==> config.mk <==
export PLATFORM = asap7
export DESIGN_NAME = pio_host_loader
export DESIGN_NICKNAME = d
export VERILOG_FILES = /design/src/rtl/pio_host_loader.sv
export SDC_FILE = /design/constraint.sdc
export NUM_CORES = 1
export LEC_CHECK = 0
export ABC_AREA = 1
export BUFFER_PORTS_ARGS = -buffer_cell BUFx2_ASAP7_75t_R
export CORE_MARGIN = 2
export CORE_UTILIZATION = 30
export CORNER = BC
export DETAILED_ROUTE_END_ITERATION = 6
export SYNTH_ARGS = -nofsm -noshare
export SYNTH_HDL_FRONTEND = slang
export SYNTH_SLANG_ARGS = --single-unit
==> constraint.sdc <==
# times in ps, capacitances in fF
create_clock -name clk -period 280 [get_ports clk]
set_input_delay 14 -clock clk [delete_from_list [all_inputs] [get_ports clk]]
set_output_delay 14 -clock clk [all_outputs]
set_load 2 [all_outputs]
==> src/rtl/pio_host_loader.sv <==
// Host-side initiator for the pio command interface: loads a program, configures and enables one
// state machine, then streams TX/RX words. `define PIO_LOADER_PRELOAD_EN adds the preload sequence.
module pio_host_loader #(
  parameter int unsigned GAP = 2
) (
  input  logic        clk,
  input  logic        reset,
  input  logic        start,
  input  logic        stop,
  input  logic [1:0]  machine,
  input  logic [5:0]  plen,
  input  logic [23:0] div,
  input  logic [31:0] pin_grps,
  input  logic [4:0]  sideset_bits,
`ifdef PIO_LOADER_PRELOAD_EN
  input  logic [31:0] preload,
`endif
  output logic [4:0]  prog_addr,
  input  logic [15:0] prog_data,
  output logic [3:0]  action,
  output logic [4:0]  index,
  output logic [1:0]  mindex,
  output logic [31:0] din,
  input  logic [31:0] dout,
  input  logic [3:0]  full,
  input  logic [3:0]  empty,
  input  logic        s_valid,
  input  logic [31:0] s_data,
  output logic        s_ready,
  output logic        m_valid,
  output logic [31:0] m_data,
  input  logic        m_ready,
  output logic        busy,
  output logic        done,
  output logic        err
);

  // Handshakes: a word moves when valid and ready are both high at a rising edge. s_ready may
  // depend on s_valid; m_valid/m_data stay stable until m_ready is sampled high.

  localparam logic [3:0] A_NONE  = 4'd0;
  localparam logic [3:0] A_INSTR = 4'd1;
  localparam logic [3:0] A_PEND  = 4'd2;
  localparam logic [3:0] A_PULL  = 4'd3;
  localparam logic [3:0] A_PUSH  = 4'd4;
  localparam logic [3:0] A_GRPS  = 4'd5;
  localparam logic [3:0] A_EN    = 4'd6;
  localparam logic [3:0] A_DIV   = 4'd7;
  localparam logic [3:0] A_SIDES = 4'd8;
  localparam logic [3:0] A_IMM   = 4'd9;
  localparam logic [2:0] GAP_C   = 3'(GAP);

  typedef enum logic [3:0] {
    S_IDLE, S_PRIME, S_LOAD, S_PEND, S_DIV, S_GRPS, S_SIDES,
    S_PRE_PUSH, S_PRE_IMM1, S_PRE_IMM2, S_EN, S_RUN
  } state_e;

  state_e      state_q, state_d;
  logic [5:0]  idx_q, idx_d;
  logic [2:0]  gap_q, gap_d;
  logic        stop_q, stop_d;
  logic        cap_q, cap_d;
  logic        err_q, err_d;
  logic [1:0]  machine_q, machine_d;
  logic [5:0]  plen_q, plen_d;
  logic [23:0] div_q, div_d;
  logic [31:0] grps_q, grps_d;
  logic [4:0]  sides_q, sides_d;
  logic        m_valid_q, m_valid_d;
  logic [31:0] m_data_q, m_data_d;
`ifdef PIO_LOADER_PRELOAD_EN
  logic [31:0] preload_q, preload_d;
`endif

  always_ff @(posedge clk) begin
    if (reset) begin
      state_q   <= S_IDLE;
      idx_q     <= '0;
      gap_q     <= '0;
      stop_q    <= 1'b0;
      cap_q     <= 1'b0;
      err_q     <= 1'b0;
      machine_q <= '0;
      plen_q    <= '0;
      div_q     <= '0;
      grps_q    <= '0;
      sides_q   <= '0;
      m_valid_q <= 1'b0;
      m_data_q  <= '0;
`ifdef PIO_LOADER_PRELOAD_EN
      preload_q <= '0;
`endif
    end else begin
      state_q   <= state_d;
      idx_q     <= idx_d;
      gap_q     <= gap_d;
      stop_q    <= stop_d;
      cap_q     <= cap_d;
      err_q     <= err_d;
      machine_q <= machine_d;
      plen_q    <= plen_d;
      div_q     <= div_d;
      grps_q    <= grps_d;
      sides_q   <= sides_d;
      m_valid_q <= m_valid_d;
      m_data_q  <= m_data_d;
`ifdef PIO_LOADER_PRELOAD_EN
      preload_q <= preload_d;
`endif
    end
  end

  always_comb begin
    state_d   = state_q;
    idx_d     = idx_q;
    gap_d     = gap_q;
    stop_d    = stop_q;
    cap_d     = 1'b0;
    err_d     = 1'b0;
    machine_d = machine_q;
    plen_d    = plen_q;
    div_d     = div_q;
    grps_d    = grps_q;
    sides_d   = sides_q;
`ifdef PIO_LOADER_PRELOAD_EN
    preload_d = preload_q;
`endif
    action    = A_NONE;
    index     = '0;
    din       = '0;
    prog_addr = '0;
    s_ready   = 1'b0;
    busy      = 1'b0;
    done      = 1'b0;

    // RX capture lands one cycle after the PULL, when the pio presents the popped word.
    m_valid_d = m_valid_q;
    m_data_d  = m_data_q;
    if (cap_q) begin
      m_valid_d = 1'b1;
      m_data_d  = dout;
    end else if (m_valid_q && m_ready) begin
      m_valid_d = 1'b0;
    end

    case (state_q)
      S_IDLE: begin
        if (start) begin
          if (plen == 6'd0 || plen > 6'd32) begin
            err_d = 1'b1;
          end else begin
            machine_d = machine;
            plen_d    = plen;
            div_d     = div;
            grps_d    = pin_grps;
            sides_d   = sideset_bits;
`ifdef PIO_LOADER_PRELOAD_EN
            preload_d = preload;
`endif
            state_d   = S_PRIME;
          end
        end
      end
      S_PRIME: begin
        busy    = 1'b1;
        idx_d   = '0;
        state_d = S_LOAD;
      end
      S_LOAD: begin
        busy      = 1'b1;
        action    = A_INSTR;
        index     = idx_q[4:0];
        din       = {16'h0, prog_data};
        prog_addr = idx_q[4:0] + 5'd1;
        if (idx_q == plen_q - 6'd1) state_d = S_PEND;
        else                        idx_d   = idx_q + 6'd1;
      end
      S_PEND: begin
        busy    = 1'b1;
        action  = A_PEND;
        din     = 32'(plen_q - 6'd1);
        state_d = S_DIV;
      end
      S_DIV: begin
        busy    = 1'b1;
        action  = A_DIV;
        din     = {8'h0, div_q};
        state_d = S_GRPS;
      end
      S_GRPS: begin
        busy    = 1'b1;
        action  = A_GRPS;
        din     = grps_q;
        state_d = S_SIDES;
      end
      S_SIDES: begin
        busy    = 1'b1;
        action  = A_SIDES;
        din     = {27'h0, sides_q};
`ifdef PIO_LOADER_PRELOAD_EN
        state_d = S_PRE_PUSH;
`else
        state_d = S_EN;
`endif
      end
`ifdef PIO_LOADER_PRELOAD_EN
      S_PRE_PUSH: begin
        busy = 1'b1;
        if (gap_q != 3'd0) gap_d = gap_q - 3'd1;
        else begin
          action  = A_PUSH;
          din     = preload_q;
          gap_d   = GAP_C;
          state_d = S_PRE_IMM1;
        end
      end
      S_PRE_IMM1: begin
        busy = 1'b1;
        if (gap_q != 3'd0) gap_d = gap_q - 3'd1;
        else begin
          action  = A_IMM;
          din     = 32'h0000_8080;
          gap_d   = GAP_C;
          state_d = S_PRE_IMM2;
        end
      end
      S_PRE_IMM2: begin
        busy = 1'b1;
        if (gap_q != 3'd0) gap_d = gap_q - 3'd1;
        else begin
          action  = A_IMM;
          din     = 32'h0000_A0C7;
          gap_d   = GAP_C;
          state_d = S_EN;
        end
      end
`endif
      S_EN: begin
        busy = 1'b1;
        if (gap_q != 3'd0) gap_d = gap_q - 3'd1;
        else begin
          action  = A_EN;
          din     = 32'(1) << machine_q;
          state_d = S_RUN;
        end
      end
      S_RUN: begin
        done = 1'b1;
        if (stop) stop_d = 1'b1;
        if (gap_q != 3'd0) begin
          gap_d = gap_q - 3'd1;
        end else if (stop_q && !cap_q) begin
          action  = A_EN;
          stop_d  = 1'b0;
          state_d = S_IDLE;
        end else if (!empty[machine_q] && !m_valid_q && !cap_q) begin
          action = A_PULL;
          cap_d  = 1'b1;
          gap_d  = GAP_C;
        end else if (s_valid && !full[machine_q]) begin
          action  = A_PUSH;
          din     = s_data;
          s_ready = 1'b1;
          gap_d   = GAP_C;
        end
      end
      default: state_d = S_IDLE;
    endcase
  end

  assign mindex  = machine_q;
  assign m_valid = m_valid_q;
  assign m_data  = m_data_q;
  assign err     = err_q;

endmodule

==> results.py, run 1 <==
metrics = {
    "synth": {
        "syn_area_per_cell_um2": 0.125,
        "synth_area_um2": 96.8,
        "async_flop_share_pct": 0,
        "synth-seq-cells": 118,
        "synth.net_count": 938,
        "netlist.area_leader.share_pct": 35.6,
        "synth_comb_area_leader": "compound AO/OA/AOI/OAI gates",
        "synth-main-ff-cell": "DFFHQNx1",
        "yosys.area_share.simple_pct": 16.1,
        "yosys_warnings": 1,
        "synthAdderAreaFrac_pct": 0,
        "seq_area_frac_synth_pct": 35.6,
        "synth_compound_area_share_pct": 37.1,
        "ys_types": 40,
        "yosys.area.top_type": "DFFHQNx1",
        "syn_inst": 775,
        "synth_area_leaders": "DFFHQNx1, OA21x2, OAI21x1, INVx1, OA211x2",
        "synth_xor_area_share_pct": 0.663,
    },
    "placement": {
        "pre_cts_slack_ps": 27.5,
        "portBuffers": 247,
        "place_congestion": 0.570,
        "place.detailed.hpwl_um": 2300,
    },
    "timing": {
        "relSlewSlack_pct": 51.7,
        "fin_ws_ps": -4.09,
        "fin_skew_ps": 4.23,
        "period_share_pct": 101,
        "hold_viol_final": 0,
        "fmax_mhz": 3520,
        "fin_crit_ps": 284,
        "slew_violations": 0,
        "setup_viol": 9,
        "setup_tns_ps": -23.2,
        "rsz0062_at_grt": "yes",
        "worstMarginPinSlew_ps": 155,
    },
    "finish": {
        "multi_input_area_um2": 53.0,
        "seq_area_um2": 34.5,
        "area_delta_synth_final_pct": 54.3,
        "nets": 1514,
        "fillers": 1557,
        "antenna_cells": 0,
        "final_layout_size_suffix_gt1_share_pct": 65.8,
    },
    "critical_path": {
        "worstPathCellList": "INVx4, NOR2x2, AO21x1, AO221x2, NOR2x2, NAND2x2, BUFx6f, OAI21x1, BUFx3",
        "crit_family": "compound AO/OA/AOI/OAI gates",
        "worst-setup-path-type": "flip-flop to output port",
        "start_kind": "flip-flop",
        "crit_fanout": 7,
        "crit_arrival_ps": 270,
        "crit_required_ps": 266,
        "crit_path_top_delay_cell": "DFFHQNx2",
        "crit_path_frequent_cell": "NOR2x2",
        "endpoint_kind": "output port",
        "path_buf_inv": 3,
        "critPathMaxStageDelay_ps": 54,
    },
    "global_routing": {
        "grt-ovfl-total": 0,
        "gr-usage-m2_pct": 17.5,
        "grt_usage_pct": 7.89,
        "m4_usage_pct": 4.94,
        "grt_pass1_wl_um": 4790,
        "use_m3_pct": 13.9,
        "busiest_layer": "M2",
        "grt_max_degree": 68,
        "grt_pass1_vias": 8597,
    },
    "clocking": {
        "clock_path_buffers": 2,
        "htree_levels": 4,
        "cts_root_buf": "BUFx4",
        "cts_num_sinks": 118,
        "cts_tree": "done",
        "clk_latency_ps": 62,
        "clkTransAtPathRegs_ps": 10,
        "numCtsBuffers": 17,
    },
    "routing": {
        "wire_per_inst_um": 2.20,
        "drc_errors": 0,
        "routed-via-count": 9506,
        "first_pass_iters": 4,
        "ant_nets": 0,
        "routed_via_density": 6.37,
        "drt_wl_total_um": 3280,
        "drt_iter0_drc": 157,
    },
    "power_and_ir_drop": {
        "ir_drop_v": 0.00546,
        "p_total_mw": 2.90,
        "powerDensity_nw_per_um2": 19400,
        "p_leak_nw": 102,
    },
    "floorplan": {
        "core_um2": 314,
        "die_area_um2": 482,
        "io_pins": 248,
        "fp.dieH_um": 22.0,
        "dieWidth_um": 22.0,
        "start_util_pct": 30.8,
        "rows": 65,
    },
    "run_status": {
        "violations": "negative setup slack",
        "status": "finished, violations left",
    },
    "hold_path": {
        "hold_class": "primary input to flip-flop",
    },
    "flow_run": {
        "maxCapViolations": 0,
    },
}
[worst register-to-register path, stage by stage, from the launching register on]
cell and delay, ps:
DFFHQNx1 42, BUFx3 20, AND2x2 24, AND3x1 19, AND2x2 20, NAND2x2 14, BUFx3 43, OA21x2 48
BUFx2 13, OA21x2 15
[where the power goes]
part | switching (mW) | internal, mW
Clock | 0.281 | 0.571
Combinational | 0.590 | 0.607
Sequential | 0.0586 | 0.792
Total | 0.929 | 1.97
[routing by layer]
layer / share of wire, % / wire (um) / vias up
M7: 0 / 0 / -
M2: 39 / 1280 / 4962
M6: 0 / 0 / 0
M3: 42 / 1390 / 683
M5: 3.7 / 122 / 0
M1: - / - / 3769
M4: 15 / 482 / 92
[cell usage in the layout, fill, tap and decap left out, types with 3 or more instances in the layout]
master / synthesis / routed
AOI21x1: 19 / 19
BUFx2: 42 / 520
DFFHQNx1: 118 / 111
OAI21x1: 50 / 50
BUFx3: 3 / 78
AND2x4: 0 / 3
DFFHQNx2: 0 / 7
INVx2: 1 / 6
NAND2x2: 5 / 8
BUFx10: 0 / 16
INVx3: 2 / 7
XOR2x2: 3 / 3
OA21x2: 154 / 154
AND3x1: 18 / 15
BUFx6f: 7 / 12
NOR3x1: 4 / 3
NOR2x1: 39 / 36
INVx1: 113 / 109
OA211x2: 41 / 41
BUFx24: 0 / 3
NAND2x1: 54 / 52
AO21x1: 25 / 25
AO221x1: 13 / 12
NOR2x2: 1 / 4
NAND3x1: 12 / 12
AND2x2: 16 / 13
BUFx4f: 1 / 3
AOI22x1: 13 / 13
[path summary, 6_finish.rpt]
path              startpoint    endpoint  slack (ps)  depth (start not counted)
max                mindex[0]     din[15]          -4                          9
min          sideset_bits[1]  sides_q[1]           3                          5
max reg2reg       state_q[3]   grps_q[8]          11                          9
min reg2reg         gap_q[2]    gap_q[2]          36                          1
[layout make-up]
type / count / area share, %
repair inverters: 3 / 0.127
clock inverters: 3 / 0.146
inverters: 119 / 3.75
well taps: 130 / 2.54
flip-flops and latches: 118 / 23.1
clock buffers: 28 / 3.83
repair buffers: 607 / 31.0
multi-input cells: 485 / 35.5
[cell usage after synthesis, types with 3 or more instances]
cell,count
NAND2x1,54
BUFx2,42
AND3x1,18
BUFx6f,7
INVx1,113
AO21x1,25
AOI22x1,13
AOI21x1,19
BUFx3,3
NAND3x1,12
NOR2x1,39
DFFHQNx1,118
NAND2x2,5
AND2x2,16
XOR2x2,3
OA21x2,154
NOR3x1,4
OA211x2,41
AO221x1,13
OAI21x1,50
[through the flow]
stage / std cells / hold slack (ps) / utilization (%) / cell area [um2]
after floorplan: 775 / 23.2 / - / 96.8
after global placement: 1120 / 34.7 / 37.0 / 116
after detailed placement: 1120 / 34.8 / 37.0 / 116
after CTS: 1427 / -24.6 / 45.9 / 144
after global routing: 1493 / 0.410 / 47.6 / 149
final: 1493 / 3.44 / 47.6 / 149
[logic make-up (layout without fill, tap and decap cells)]
kind of cell              Yosys count  count (layout)
DFF                               118             118
xor gates and xnor gates            4               4
and+or+nand+nor                   157             158
AOI/OAI and AO/OA                 323             323
buffers and inverters             173             760
[registers in the layout, summed over array words and instances, names as in the netlist, 2 cells and up]
signal	count
sides_q	5
state_q	4
m_data	32
grps_q	32
idx_q	6
div_q	24
plen_q	6
gap_q	3
mindex	2
[repair_timing]
| action | in CTS | in global routing |
|---|---|---|
| endpoints found under the setup margin | 38 | 33 |
| resized for setup | 54 | 16 |
| gates cloned | 5 | 0 |
| hold buffers | 239 | 64 |
| setup buffers | 32 | 2 |
| pin swaps | 20 | 8 |
| endpoints found under the hold margin | 117 | 39 |
No activity file was read; power rests on OpenSTA's default activity.
==> run 2: changes to the inputs <==
--- a/config.mk
+++ b/config.mk
@@ -5,7 +5,6 @@
 export SDC_FILE = /design/constraint.sdc
 export NUM_CORES = 1
 export LEC_CHECK = 0
-export ABC_AREA = 1
 export BUFFER_PORTS_ARGS = -buffer_cell BUFx2_ASAP7_75t_R
 export CORE_MARGIN = 2
 export CORE_UTILIZATION = 30
==> run 2 against run 1 <==
Against the previous run:
- clock skew shrank 0.84 ps
- critical endpoint is now din[27]
- critical path type unchanged
- clock power grew 3.5%
- worst setup slack gained 0.59 ps
- combinational power shrank 12%
- total power shrank 3.5%
- largest power group unchanged
- via count shrank 3.5%
- the flow still finishes with violations (negative setup slack)
- design area shrank 4.9%
- worst hold slack gained 0.071 ps
- flip-flop and latch count is the same
==> results.py, run 2 <==
metrics = {
    "floorplan": {
        "rows": 63,
        "dieWidth_um": 21.4,
        "start_util_pct": 30.9,
        "core_um2": 295,
        "io_pins": 248,
        "die_area_um2": 459,
        "fp.dieH_um": 21.4,
    },
    "placement": {
        "pre_cts_slack_ps": 29.6,
        "dpl_cell_area_um2": 109,
        "portBuffers": 247,
        "place_congestion": 0.567,
        "place.detailed.hpwl_um": 2170,
    },
    "synth": {
        "syn_area_per_cell_um2": 0.127,
        "seq_area_frac_synth_pct": 37.8,
        "synth-seq-cells": 118,
        "ys_types": 38,
        "synth_area_leaders": "DFFHQNx1, OA211x2, NAND2x1, INVx1, AO221x1",
        "yosysMostFrequentCell": "DFFHQNx1",
        "synthTopCellsByCount": "DFFHQNx1, NAND2x1, OA211x2, INVx1, BUFx2",
        "async_flop_share_pct": 0,
        "synth_area_um2": 91.1,
        "synth-main-ff-cell": "DFFHQNx1",
        "syn_inst": 719,
        "netlist.area_leader.share_pct": 37.8,
        "yosys_warnings": 1,
        "yosys.area.top_type": "DFFHQNx1",
        "synth.net_count": 882,
    },
    "timing": {
        "rsz0062_at_grt": "yes",
        "fin_skew_ps": 3.39,
        "hold_viol_final": 0,
        "fin_ws_ps": -3.50,
        "slew_violations": 0,
        "period_share_pct": 101,
        "timing.hold.ws_ps": 3.51,
        "worstMarginPinSlew_ps": 160,
        "fin_crit_ps": 284,
        "fmax_mhz": 3530,
        "setup_viol": 9,
        "relSlewSlack_pct": 50.1,
    },
    "global_routing": {
        "grt_pass1_vias": 8012,
        "grt-ovfl-total": 0,
        "grt_pass1_wl_um": 4390,
        "grt_max_degree": 66,
        "grt_usage_pct": 7.63,
    },
    "critical_path": {
        "worst-setup-path-type": "flip-flop to output port",
        "start_kind": "flip-flop",
        "crit_arrival_ps": 270,
        "crit_fanout": 7,
        "endpoint_kind": "output port",
        "crit_required_ps": 266,
    },
    "finish": {
        "layout_commonest_cell": "BUFx2",
        "antenna_cells": 0,
        "fin_area_um2": 142,
        "final_layout_size_suffix_gt1_share_pct": 64.5,
        "area_delta_synth_final_pct": 55.9,
        "final_cell_mix": "BUFx2, DFFHQNx1, NAND2x1",
        "nets": 1442,
        "finalCoreUtilization_pct": 48.2,
    },
    "power_and_ir_drop": {
        "power_frac_comb_pct": 37.6,
        "seqPwrFrac_pct": 30.9,
        "ir_drop_v": 0.00558,
        "p_int_mw": 1.94,
        "p_clk_share_pct": 31.5,
        "switchingPower_uw": 855,
        "powerDensity_nw_per_um2": 19700,
        "p_leak_nw": 97.6,
        "p_sw_share_pct": 30.6,
        "p_total_mw": 2.80,
    },
    "routing": {
        "wire_per_inst_um": 2.18,
        "drc_errors": 0,
        "ant_nets": 0,
        "drt_wl_total_um": 3090,
        "first_pass_iters": 4,
        "routed-via-count": 9171,
        "routed_via_density": 6.47,
        "drt_iter0_drc": 268,
    },
    "clocking": {
        "cts_root_buf": "BUFx4",
        "htree_levels": 4,
        "clk_latency_ps": 62,
        "clock_path_buffers": 2,
        "cts_num_sinks": 118,
        "clkTransAtPathRegs_ps": 11,
        "cts_tree": "done",
        "numCtsBuffers": 17,
    },
    "run_status": {
        "violations": "negative setup slack",
        "status": "finished, violations left",
    },
    "flow_run": {
        "maxCapViolations": 0,
    },
    "hold_path": {
        "hold_class": "primary input to flip-flop",
    },
}
==> run 2: changes by cell type after synthesis, moves of 21 or more <==
cell	delta
INVx1	-21
OA211x2	+65
OAI21x1	-38
OA21x2	-145
NOR2x1	-21
NAND2x1	+54
==> run 2: kinds of logic (layout without fill, tap and decap cells) <==
family          Yosys count  in the layout  share of synthesized area, %
compound gates          219            219                          28.1
flops                   118            118                          37.8
simple gates            209            209                          21.0
buf+inv                 160            733                          10.8
xor+xnor                 13             13                          2.31
==> run 2: worst paths after layout <==
kind / startpoint / endpoint / slack (ps) / cells after the start
max reg2reg: state_q[3] / grps_q[29] / 13 / 9
min reg2reg: gap_q[0] / gap_q[0] / 54 / 3
min: stop / stop_q / 4 / 4
max: mindex[1] / din[27] / -4 / 7
==> run 2: critical path, stage by stage (launching register included) <==
cell and delay, ps:
DFFHQNx2 53, AND2x2 18, AO21x1 13, AO211x2 24
AND5x2 41, BUFx6f 19, AO221x1 22, BUFx3 15
==> run 2: per-stage QoR <==
stage | setup TNS, ps | std cells
final | -15.8 | 1418
after global routing | -172 | 1418
after CTS | -43.4 | 1314
after detailed placement | 0 | 1046
after global placement | 0 | 1046
after floorplan | 0 | 719
==> run 2: power groups by stage <==
stage / combinational [mW] / clock, mW / sequential (mW)
3_5_place_dp: 0.840 / 0 / 0.887
3_3_place_gp: 0.838 / 0 / 0.888
4_1_cts: 0.972 / 0.888 / 0.864
2_1_floorplan: 0.722 / 0 / 0.862
6_report: 1.05 / 0.882 / 0.865
5_1_grt: 1.09 / 0.909 / 0.869
==> run 2: final cells by class <==
class,instances,area (um2)
clock buffer,26,5.64
fill,1487,153
multi-input combinational,441,47.3
timing repair buffer,606,46.1
tap,126,3.67
inverter,95,4.26
clock inverter,6,0.525
sequential,118,34.5
==> run 2: metal layers <==
layer / routed length [um] / vias up / track usage, %
M5: 186 / 0 / 3.12
M3: 1380 / 639 / 14.2
M2: 1160 / 4796 / 15.9
M4: 371 / 141 / 4.27
M6: 0 / 0 / 0
M7: 0 / - / 0
M1: - / 3595 / -
==> run 2: repair_timing <==
action,in CTS,in global routing
cloned,3,0
hold endpoints to repair,109,33
gates resized for setup,36,30
setup buffers,13,9
setup endpoints to repair,33,32
hold buffers,220,95
pin swaps,3,4
==> run 3: changes to the inputs <==
--- a/config.mk
+++ b/config.mk
@@ -10,6 +10,7 @@
 export CORE_UTILIZATION = 30
 export CORNER = BC
 export DETAILED_ROUTE_END_ITERATION = 6
+export REMOVE_ABC_BUFFERS = 1
 export SYNTH_ARGS = -nofsm -noshare
 export SYNTH_HDL_FRONTEND = slang
 export SYNTH_SLANG_ARGS = --single-unit
==> run 3 against run 2 <==
Against the previous run:
- the run now ends clean
- via count shrank 2.5%
- non-clock buffer count grew 2
- worst setup slack improved by 5.8 ps
- core utilization about the same
- die area did not move
- worst hold slack improved by 0.89 ps
- highest routed layer unchanged
- total power up 0.94%
==> results.py, run 3 (synthesized netlist as in run 2, its figures left out) <==
metrics = {
    "finish": {
        "seq_area_um2": 34.5,
        "finalCoreUtilization_pct": 48.1,
        "layout_commonest_cell": "BUFx2",
        "area_delta_synth_final_pct": 55.8,
        "fillers": 1550,
        "antenna_cells": 0,
        "multi_input_area_um2": 47.3,
        "final_layout_size_suffix_gt1_share_pct": 64.3,
        "nets": 1444,
        "final_cell_mix": "BUFx2, DFFHQNx1, NAND2x1",
    },
    "critical_path": {
        "rrSetupSlack_ps": 16,
        "crit_path_top_delay_cell": "DFFHQNx2",
        "critPathMaxStageDelay_ps": 55,
        "worst-setup-path-type": "flip-flop to output port",
        "worstPathCellList": "OR2x2, OA211x2, NOR2x1, AND5x2, BUFx12f, AO221x1, BUFx3",
        "crit_arrival_ps": 264,
        "path_buf_inv": 2,
        "start_kind": "flip-flop",
        "endpoint_kind": "output port",
        "crit_fanout": 17,
        "crit_required_ps": 266,
        "crit_family": "simple AND/OR/NAND/NOR gates",
    },
    "routing": {
        "drt_iter0_drc": 191,
        "wire_per_inst_um": 2.10,
        "drc_errors": 0,
        "first_pass_iters": 4,
        "m3_length_um": 1410,
        "routed-via-count": 8945,
        "routed_via_density": 6.30,
        "wl_m2_um": 1100,
        "ant_nets": 0,
        "wl_m4_um": 313,
        "drt_wl_total_um": 2980,
    },
    "placement": {
        "pre_cts_slack_ps": 33.2,
        "place.detailed.hpwl_um": 2050,
        "portBuffers": 247,
        "place_congestion": 0.542,
    },
    "clocking": {
        "numCtsBuffers": 17,
        "cts_root_buf": "BUFx4",
        "cts_tree": "done",
        "clock_path_buffers": 2,
        "htree_levels": 4,
        "clkTransAtPathRegs_ps": 12,
        "cts_num_sinks": 118,
        "clk_latency_ps": 62,
    },
    "floorplan": {
        "dieWidth_um": 21.4,
        "die_area_um2": 459,
        "io_pins": 248,
        "start_util_pct": 30.9,
        "fp.dieH_um": 21.4,
        "rows": 63,
        "core_um2": 295,
    },
    "global_routing": {
        "grt_pass1_wl_um": 4330,
        "grt_max_degree": 52,
        "grt_pass1_vias": 8109,
        "grt-ovfl-total": 0,
        "grt_usage_pct": 7.40,
    },
    "power_and_ir_drop": {
        "powerDensity_nw_per_um2": 19900,
        "p_leak_nw": 96.7,
        "p_total_mw": 2.82,
        "ir_drop_v": 0.00631,
    },
    "timing": {
        "hold_viol_final": 0,
        "rsz0062_at_grt": "yes",
        "fin_ws_ps": 2.26,
        "fin_crit_ps": 278,
        "relSlewSlack_pct": 62.5,
        "fin_skew_ps": 4.12,
        "slew_violations": 0,
        "fmax_mhz": 3600,
        "setup_viol": 0,
        "worstMarginPinSlew_ps": 120,
        "period_share_pct": 99.2,
    },
    "flow_run": {
        "maxCapViolations": 0,
    },
    "hold_path": {
        "hold_class": "primary input to flip-flop",
    },
    "run_status": {
        "status": "finished, final reports clean",
    },
}
[run 3: area by class of cell]
| cell class | count | share of cell area (%) |
|---|---|---|
| multi-input combinational | 441 | 33.3 |
| timing repair buffer | 608 | 32.4 |
| sequential | 118 | 24.3 |
| clock buffer | 25 | 4.02 |
| inverter | 95 | 2.98 |
| tap | 126 | 2.59 |
| clock inverter | 6 | 0.360 |
[run 3: path summary, 6_finish.rpt]
kind,from,end,cells after the start
max,mindex[1],din[24],7
min,start,err,5
min reg2reg,gap_q[0],gap_q[0],3
max reg2reg,state_q[3],grps_q[24],9
[run 3: metrics by stage]
stage / hold slack [ps] / cell area [um2] / TNS [ps] / cells
after global routing: 2.85 / 142 / -57.2 / 1419
after detailed placement: 31.5 / 109 / 0 / 1047
after CTS: -29.2 / 134 / -1.12 / 1317
final: 4.40 / 142 / 0 / 1419
after floorplan: 8.73 / 85.4 / -18639 / 654
after global placement: 31.3 / 109 / 0 / 1047
[run 3: metal layers]
metal,GRT usage [%],vias up,share of wire (%)
M7,0,-,0
M6,0,0,0
M5,2.61,0,5.3
M4,3.60,145,11
M3,14.7,517,47
M2,15.3,4685,37
M1,-,3598,-
[run 3: where the power goes]
part	total [mW]	leakage [nW]	switching [mW]	internal (mW)
Combinational	1.07	71.2	0.483	0.591
Sequential	0.856	19.7	0.0682	0.788
Clock	0.893	5.90	0.304	0.589
[run 3: timing repair]
action | in CTS | in global routing
endpoints found under the setup margin | 34 | 33
resized for setup | 21 | 22
cloned | 1 | 1
endpoints found under the hold margin | 109 | 32
pin swaps | 5 | 26
setup buffers | 18 | 7
hold buffers | 220 | 95
[run 3: worst reg2reg max path, stage delays in order, from the launching register on]
cell      delay, ps
DFFHQNx2         45
BUFx3            21
AND2x4           17
AND3x1           22
INVx1            10
OR3x4            50
BUFx6f           40
NAND2x1          20
OA211x2          20
BUFx2            13
